**config.mk**
```make
export PLATFORM = ihp-sg13g2
export DESIGN_NAME = demux1a8_tdm
export DESIGN_NICKNAME = d
export VERILOG_FILES = /design/src/rtl/demux1a8_tdm_pkg.sv /design/src/rtl/demux_slot_ctr.sv /design/src/rtl/demux1a8_tdm.sv
export SDC_FILE = /design/constraint.sdc
export NUM_CORES = 1
export LEC_CHECK = 0
export BUFFER_PORTS_ARGS = -buffer_cell sg13g2_buf_2
export CORE_MARGIN = 30
export CORE_UTILIZATION = 46
export CTS_CLUSTER_SIZE = 5
export DETAILED_ROUTE_END_ITERATION = 10
export GPL_TIMING_DRIVEN = 1
export PLACE_DENSITY = 0.78
export RECOVER_POWER = 50
export SYNTH_ARGS = -nofsm -noshare
export SYNTH_HDL_FRONTEND = slang
export SYNTH_SLANG_ARGS = --single-unit
```
**constraint.sdc**
```tcl
create_clock -name clk -period 1.85 [get_ports clk]
set_clock_uncertainty 0.15 [all_clocks]
set_input_delay 0.2775 -clock clk [delete_from_list [all_inputs] [get_ports clk]]
set_output_delay 0.2775 -clock clk [all_outputs]
set_load 0.02 [all_outputs]
```
**src/rtl/demux1a8_tdm_pkg.sv**
```systemverilog
// Shared types and constants for the 1:8 TDM demultiplexer.
// Lane count, slot width, lock states and default miss tolerance.
package demux1a8_tdm_pkg;

  localparam int LANES          = 8;
  localparam int SLOT_W         = 3;
  localparam int MISS_LIMIT_DEF = 2;

  typedef enum logic {
    HUNT   = 1'b0,
    LOCKED = 1'b1
  } state_t;

endpackage

```
**src/rtl/demux_slot_ctr.sv**
```systemverilog
// TDM slot counter: clear, load-to-1 and wrapping increment.
// Priority is clr > load1 > inc; idle otherwise.
module demux_slot_ctr
  import demux1a8_tdm_pkg::*;
(
  input  logic              clk,
  input  logic              rst_n,
  input  logic              clr,
  input  logic              load1,
  input  logic              inc,
  output logic [SLOT_W-1:0] slot
);

  always_ff @(posedge clk or negedge rst_n) begin
    if (!rst_n) begin
      slot <= '0;
    end else if (clr) begin
      slot <= '0;
    end else if (load1) begin
      slot <= SLOT_W'(1);
    end else if (inc) begin
      slot <= slot + SLOT_W'(1);
    end
  end

endmodule

```
**src/rtl/demux1a8_tdm.sv**
```systemverilog
// 1:8 TDM demultiplexer with frame lock, flywheel and resync.
// One serial bit per enabled slot; full frames leave on dout.
module demux1a8_tdm
  import demux1a8_tdm_pkg::*;
#(
  parameter int MISS_LIMIT = MISS_LIMIT_DEF
) (
  input  logic              clk,
  input  logic              rst_n,
  input  logic              en,
  input  logic              din,
  input  logic              frame_sync,
  output logic [SLOT_W-1:0] slot,
  output logic [LANES-1:0]  dout,
  output logic              dout_valid,
  output logic              locked,
  output logic              sync_err
);

  state_t           state;
  logic [LANES-1:0] sbuf;
  logic [2:0]       miss;

  logic s0;
  logic last;
  logic miss_hit;
  logic a_resync;
  logic a_s0_sync;
  logic a_s0_drop;
  logic a_s0_fly;
  logic a_last;
  logic a_mid;
  logic ctr_clr;
  logic ctr_ld1;
  logic ctr_inc;

  assign s0       = (slot == '0);
  assign last     = (slot == SLOT_W'(LANES - 1));
  assign miss_hit = ({1'b0, miss} + 4'd1) >= 4'(MISS_LIMIT);
  assign locked   = (state == LOCKED);

  // Disjoint LOCKED actions; a sync pulse off slot 0 always wins.
  assign a_resync  = frame_sync & ~s0;
  assign a_s0_sync = frame_sync & s0;
  assign a_s0_drop = ~frame_sync & s0 & miss_hit;
  assign a_s0_fly  = ~frame_sync & s0 & ~miss_hit;
  assign a_last    = ~frame_sync & last;
  assign a_mid     = ~frame_sync & ~s0 & ~last;

  always_comb begin
    ctr_clr = 1'b0;
    ctr_ld1 = 1'b0;
    ctr_inc = 1'b0;
    if (en) begin
      if (state == HUNT) begin
        ctr_ld1 = frame_sync;
        ctr_clr = ~frame_sync;
      end else begin
        ctr_ld1 = a_resync;
        ctr_clr = a_s0_drop;
        ctr_inc = ~a_resync & ~a_s0_drop;
      end
    end
  end

  demux_slot_ctr u_slot_ctr (
    .clk   (clk),
    .rst_n (rst_n),
    .clr   (ctr_clr),
    .load1 (ctr_ld1),
    .inc   (ctr_inc),
    .slot  (slot)
  );

  always_ff @(posedge clk or negedge rst_n) begin
    if (!rst_n) begin
      state      <= HUNT;
      sbuf       <= '0;
      miss       <= '0;
      dout       <= '0;
      dout_valid <= 1'b0;
      sync_err   <= 1'b0;
    end else begin
      dout_valid <= 1'b0;
      if (en) begin
        if (state == HUNT) begin
          if (frame_sync) begin
            sbuf[0] <= din;
            miss    <= '0;
            state   <= LOCKED;
          end
        end else begin
          unique case (1'b1)
            a_resync: begin
              sync_err <= 1'b1;
              sbuf[0]  <= din;
              miss     <= '0;
            end
            a_s0_sync: begin
              sbuf[0] <= din;
              miss    <= '0;
            end
            a_s0_drop: begin
              state <= HUNT;
              miss  <= '0;
            end
            a_s0_fly: begin
              sbuf[0] <= din;
              miss    <= miss + 3'd1;
            end
            a_last: begin
              dout       <= {din, sbuf[LANES-2:0]};
              dout_valid <= 1'b1;
            end
            a_mid: begin
              sbuf[slot] <= din;
            end
            default: ;
          endcase
        end
      end
    end
  end

endmodule

```
* Word-level counts from Yosys, hierarchy flattened *
Index checks and enable logic that the tools add are counted.

operators by class
  equal/unequal tests = 3
  bitwise gates (word level) = 15
  reduce and logical (&&, ||, !) cells = 11
  add/subtract/negate cells = 3
  multiplexer cells = 24
  magnitude comparators = 3

operators by type and width
  operator                                                           count
  2-to-1 mux 1 bit                                                   15
  2-to-1 mux 3 bit                                                   5
  AND reduction 3 bit                                                5
  AND 1 bit                                                          9
  bitwise mux 8 bit                                                  1
  adder 3 x 1 -> 3 bit, second input constant                        2
  inequality test 3 x 2 -> 1 bit, second input constant              2
  NOT 1 bit                                                          6
  one-hot mux 3 bit (2 select lines)                                 1
  OR reduction 3 bit                                                 2
  adder 3 x 1 -> 4 bit, second input constant                        1
  greater-or-equal comparator 4 x 2 -> 1 bit, second input constant  1
  < comparator 3 x 4 -> 1 bit, second input constant                 1
  demux 1 bit (select 3 bit)                                         1
  equality test 3 bit, second input constant                         1
  greater-or-equal comparator 3 x 1 -> 1 bit, second input constant  1
  zero test 3 bit                                                    1
  nonzero test 3 bit                                                 1
  one-hot mux 1 bit (2 select lines)                                 1
  nonzero test 2 bit                                                 1
  logical AND 1 bit                                                  1

word-level totals
  logic and storage cells = 67
  bits in registers = 25
  output and inout bits = 14

* Longest topological paths before layout *
Gate-level depths: netlist of run 1.

  word-level depth = 10
  depth in mapped cells = 5
  depth with buffers taken out = 4

* By module *
Synthesis of run 1 repeated with hierarchy kept, for this count alone.

second synthesis, totals
  cell total of the unflattened synthesis = 97
  area total of the unflattened synthesis = 2055.7 um^2

modules (own cells, without submodules)
  module          cells an instance  sequential area each (um^2)  area an instance (um^2)  instances
  demux1a8_tdm    85                 1028.8                       1807.1                   1
  demux_slot_ctr  12                 147.0                        248.6                    1

* Worst setup path after synthesis of run 1 *
No wires, ideal clock.

  path kind = flip-flop to flip-flop
  start point = register state, in the netlist locked
  end point = register dout[0]
  arrival time = 907 ps
  required time = 1578 ps
  cell stages (with the launch flop) = 6
  setup slack = 671 ps
  setup time = 122 ps
  cell sequence = dfrbpq_1 > nor2b_2 > nand3_1 > nor2_2 > buf_8 > mux2_1

between the ends
  longest elaborated chain between the ends = 1

ends and longest elaborated chain
  item                                  line                 source
  start: declaration                    demux1a8_tdm.sv:20   state_t state;
  start signal: assignment              demux1a8_tdm.sv:77   state <= HUNT;
  start signal: assignment              demux1a8_tdm.sv:90   state <= LOCKED;
  start signal: assignment              demux1a8_tdm.sv:104  state <= HUNT;
  AND reduction 3 bit (no source line)  --
  end signal: assignment                demux1a8_tdm.sv:112  dout <= {din, sbuf[LANES-2:0]};
  end: declaration                      demux1a8_tdm.sv:14   output logic [LANES-1:0] dout,

Every way passes these cells.
A chain may end at the register's enable or synchronous reset.

* Worst setup path after layout of run 1 *
  start point = register state, in the netlist locked
  end point = register dout[5]

Same word-level chain as after synthesis.

==> results_dict.tcl, run 1 <==
set metrics [dict create \
    required_ns 1.78 \
    switchingPower_uw 345 \
    setup_tns_ns 0 \
    grt_max_degree 9 \
    grt_pass1_wl_mm 4.87 \
    drt_iter0_drc 25 \
    cpLargestDelayFamily "simple AND/OR/NAND/NOR gates" \
    synth_warnings 1 \
    die_y_um 125 \
    pin_count 19 \
    syn_nets 94 \
    crit_path_max_incr_delay_ns 0.28 \
    relSlewSlack_pct 91.1 \
    hold_ws_ns 0.142 \
    initial_utilization_pct 46.8 \
    cp_num_buf_inv 1 \
    worst_slew_pin_slew_ns 0.223 \
    cts-root-buf "buf_2" \
    ys_types 26 \
    synthesis.area_um2 1950 \
    combPwrFrac_pct 24.2 \
    remaining_drc_errors 0 \
    maxCapViolCount 0 \
    core_um2 4160 \
    final_cell_mix "dfrbpq_1 (24), mux2_1 (16), buf_1 (16)" \
    drive_gt1_share_pct 17.8 \
    leakagePower_nw 133 \
    swShare_pct 23.3 \
    cts_resized 0 \
    cp_num_cells 5 \
    area_growth_pct 11.3 \
    r2r_slack_ns 0.46 \
    netlist_instances 89 \
    path_max_fanout 8 \
    drtPass1Iterations 4 \
    insertion_delay_ns 0.19 \
    slew_viol_final 0 \
    dieArea_um2 15600 \
    path_clk_slew_ns 0.07 \
    startpoint_type "flip-flop" \
    antenna_cells 0 \
    nets 125 \
    internal_power_mw 1.14 \
    rr_endpoint "dout[5]" \
    path_cells "nor2b_2 -> nand3_1 -> nor2_2 -> buf_1 -> mux2_1" \
    layout_commonest_cell "dfrbpq_1" \
    grt_pass1_vias 750 \
    port-buffer-count 18 \
    seqPwrFrac_pct 65.6 \
    ir_worst_vdd_v 0.00314 \
    syn_area_per_cell_um2 21.9 \
    clk_path_buf_depth 2 \
    fin_crit_ns 1.39 \
    num_rows 17 \
    viasPerCell 5.98 \
    rsz0062_at_grt "false" \
    placed_area_um2 2140 \
    n_tap_cell 0 \
    hold_violations 0 \
    status "completed" \
    fin_ws_ns 0.456 \
    dp_hpwl_mm 2.47 \
    cp-startpoint "locked" \
    power_frac_clock_pct 10.2 \
    antenna_found_initial 0 \
    r2r_start "locked" \
    r2r_cells 5 \
    hold_path_class "reg2reg" \
    end_kind "flip-flop" \
    ctsHoldBuffers 0 \
    drv_fanout 0 \
    crit_end "dout[5]" \
    cts.sinks 24 \
    die_x_um 125 \
    cts_tree "built" \
    yosys_register_bits 24 \
    stdcell_area_um2 2170 \
    p_per_area_nw_per_um2 684 \
    critPathSlowestCell "dfrbpq_1" \
    grt-ovfl-total 0 \
    cts-htree-levels 2 \
    fmax_mhz 717 \
    post-place-ws_ns 0.424 \
    arrival_ns 1.33 \
    cts_buffers 5 \
    period_share_pct 75.3 \
    drtAntennaViolNets 0 \
    crit_type "reg2reg" \
    wire_per_inst_um 26.3 \
    grtUsageTotal_pct 2.87 \
    postCtsSetupBuffers 0 \
    wirelength_mm 3.10 \
    layoutNonFillerInstCount 118 \
    final-setup-viol-count 0 \
    vias 706 \
    gp_congestion 0.508 \
    dp.cells 113 \
    seq_area_frac_synth_pct 60.3 \
]
==> metal layers <==
metal,wire length (um),global-route usage (%)
Metal2,1590,6.80
Metal3,1460,4.88
Metal4,50,0
Metal5,0,0
==> per-stage QoR <==
step / util [%] / total power, mW
final: 52.1 / 1.48
after global routing: 52.1 / 1.56
after detailed placement: 51.4 / 1.37
after floorplan: - / 1.22
after CTS: 52.5 / 1.51
after global placement: 51.4 / 1.36
==> state kept, by name, summed over array words and instances, names as in the netlist <==
| register | count |
|---|---|
| locked | 1 |
| u_slot_ctr.slot | 3 |
| sbuf | 7 |
| dout | 8 |
| miss | 3 |
| dout_valid | 1 |
| sync_err | 1 |
==> cells by family after synthesis <==
group	synth area share [%]
AOI/OAI and AO/OA	5.49
and+or+nand+nor	15.6
muxes	14.9
buffers and inverters	2.89
xor gates and xnor gates	0.745
DFF	60.3
==> power groups by stage <==
stage | Clock, mW | Combinational, mW | Sequential (mW)
6_report | 0.151 | 0.359 | 0.974
5_1_grt | 0.174 | 0.400 | 0.989
4_1_cts | 0.159 | 0.377 | 0.978
3_5_place_dp | 0 | 0.376 | 0.993
3_3_place_gp | 0 | 0.371 | 0.987
2_1_floorplan | 0 | 0.183 | 1.04
==> cell usage after synthesis, drive strengths merged <==
cell type  count  area share, %
nand4          1           0.56
a22oi          2            1.1
nand2b         3            1.7
o21ai          3            1.4
buf            2            1.7
a21oi          5            2.3
inv            4            1.2
mux2          16             15
nor2b          5            2.5
and2           1           0.47
nor2           7            2.8
dfrbpq        24             60
and3           1           0.65
a21o           1           0.65
nand3          3            1.4
or3            1           0.65
xnor2          1           0.74
nand2          3            1.1
nor3           5            2.7
nor4           1            1.1
==> worst min-delay path by stage <==
stage                     startpoint  endpoint  slack, ns  cells after the start
after floorplan              miss[2]   miss[2]       0.12                      1
after global placement      sync_err  sync_err       0.13                      1
after detailed placement    sync_err  sync_err       0.13                      1
after CTS                    miss[1]   miss[1]       0.15                      1
after global routing         miss[1]   miss[1]       0.15                      1
final                       sync_err  sync_err       0.14                      1
==> area by class of cell <==
class                           count  area (um2)
Fill cell                         241        2000
Clock buffer                        5        45.4
Inverter                            4        23.6
Sequential cell                    24        1180
Multi-Input combinational cell     59         717
Timing Repair Buffer               26         207
Note: power is estimated with default switching activity, not from simulation.
==> run 2, diff against run 1 <==
- PLACE_DENSITY: 0.78 -> 0.81
- clock period: 1.85 -> 1.15 ns (I/O delays scaled with it)
==> run 2 against run 1 <==
Effect of this change: maximum frequency increased by 27%; power increased by 66%; register-to-register slack got worse by 0.41 ns; sequential cell count unchanged; sequential share of layout area decreased by 1.9 points; combinational power increased by 61%; critical path depth unchanged; wire length increased by 2.3%; utilization increased by 2.1 points; cell count increased by 6.8%; sequential power increased by 63%; critical path type unchanged; largest cell class unchanged; highest routed layer unchanged.
==> results_dict.tcl, run 2 (synthesized netlist as in run 1, its figures left out) <==
set metrics [dict create \
    dp.cells 118 \
    pin_count 19 \
    n_tap_cell 0 \
    period_share_pct 95.8 \
    vias 734 \
    metal4_length_um 36 \
    path_clk_slew_ns 0.07 \
    slew_viol_final 0 \
    drv_fanout 0 \
    insertion_delay_ns 0.20 \
    rsz0062_at_grt "false" \
    cts-root-buf "buf_2" \
    num_rows 17 \
    fmax_mhz 908 \
    r2r_slack_ns 0.05 \
    antenna_cells 0 \
    ir_worst_vdd_v 0.00508 \
    wirelength_mm 3.17 \
    grt_pass1_wl_mm 4.97 \
    cts-htree-levels 2 \
    cts.sinks 24 \
    largestRegisters "dout x8, sbuf x7" \
    drive_gt1_share_pct 21.4 \
    layoutNonFillerInstCount 126 \
    grtUsageTotal_pct 2.96 \
    startpoint_type "flip-flop" \
    required_ns 1.09 \
    arrival_ns 1.04 \
    viasPerCell 5.83 \
    relSlewSlack_pct 92.7 \
    clk_path_buf_depth 2 \
    status "completed" \
    nets 130 \
    wl_metal3_mm 1.57 \
    crit_type "reg2reg" \
    grt_max_degree 9 \
    remaining_drc_errors 0 \
    top_register "dout" \
    postCtsSetupBuffers 0 \
    cts_buffers 5 \
    antenna_found_initial 0 \
    cts_tree "built" \
    core_um2 4160 \
    path_max_fanout 3 \
    hold_violations 0 \
    grt_pass1_vias 761 \
    setup_tns_ns 0 \
    hold_path_class "in2reg" \
    area_growth_pct 15.7 \
    final-setup-viol-count 0 \
    grt-ovfl-total 0 \
    dp_hpwl_mm 2.53 \
    die_x_um 125 \
    p_per_area_nw_per_um2 1090 \
    leakagePower_nw 130 \
    end_kind "flip-flop" \
    worst_slew_pin_slew_ns 0.183 \
    wl_metal2_mm 1.57 \
    drt_iter0_drc 30 \
    die_y_um 125 \
    final_cell_mix "buf_1 (22), dfrbpq_1 (22), mux2_1 (16), buf_2 (16)" \
    initial_utilization_pct 46.8 \
    largest_reg_flops 8 \
    fin_crit_ns 1.10 \
    gp_congestion 0.511 \
    wire_per_inst_um 25.2 \
    drtAntennaViolNets 0 \
    port-buffer-count 18 \
    maxCapViolCount 0 \
    fillers 228 \
    dieArea_um2 15600 \
    drtPass1Iterations 4 \
]
==> run 2: final cells by class <==
class / count / area (um2) / share of cell area, %
clock buffer: 8 / 67.1 / 2.98
inverter: 4 / 23.6 / 1.05
multi-input combinational: 59 / 724 / 32.1
sequential: 24 / 1180 / 52.3
timing repair buffer: 31 / 261 / 11.6
==> run 2: worst paths after layout <==
check                      startpoint      end  cells past startpoint
max                            locked  sbuf[6]                      5
min                        frame_sync   locked                      2
max reg2reg                    locked  sbuf[6]                      5
min reg2reg                   miss[1]  miss[1]                      1
max in group asynchronous       rst_n  dout[2]                      2
min in group asynchronous       rst_n  miss[0]                      1
==> run 2: what timing repair did <==
item | in CTS | in global routing
resized for setup | 0 | 3
hold buffers | 0 | 0
endpoints found under the setup margin | 0 | 9
==> run 2: where the power goes <==
part	internal [mW]	total [mW]	switching, mW
sequential	1.48	1.59	0.118
clock	0.116	0.285	0.169
combinational	0.283	0.578	0.295
==> run 2: worst max-delay path, stage by stage, from the launching register on <==
cell and delay, ns:
dfrbpq_2 0.21, nor2b_2 0.11, nand3_1 0.12, buf_1 0.11
nor3_1 0.11, mux2_1 0.18
==> run 2: stage by stage <==
step	power, mW	worst slack, ns	utilization (%)	hold WS [ns]	instance area (um2)
after floorplan	1.97	0.0388	-	0.116	1950
after global placement	2.19	0.0561	52.6	0.125	2190
after detailed placement	2.22	0.0359	52.6	0.131	2190
after CTS	2.49	0.0473	54.2	0.0289	2260
after global routing	2.58	0.00189	54.2	0.0120	2260
final	2.46	0.0486	54.2	0.0363	2260
==> run 2: layer usage <==
layer	share of wire (%)	GRT usage, %	vias up
Metal1	-	-	402
Metal2	49	6.72	323
Metal3	49	5.28	9
Metal4	1.1	0	0
Metal5	0	0	-
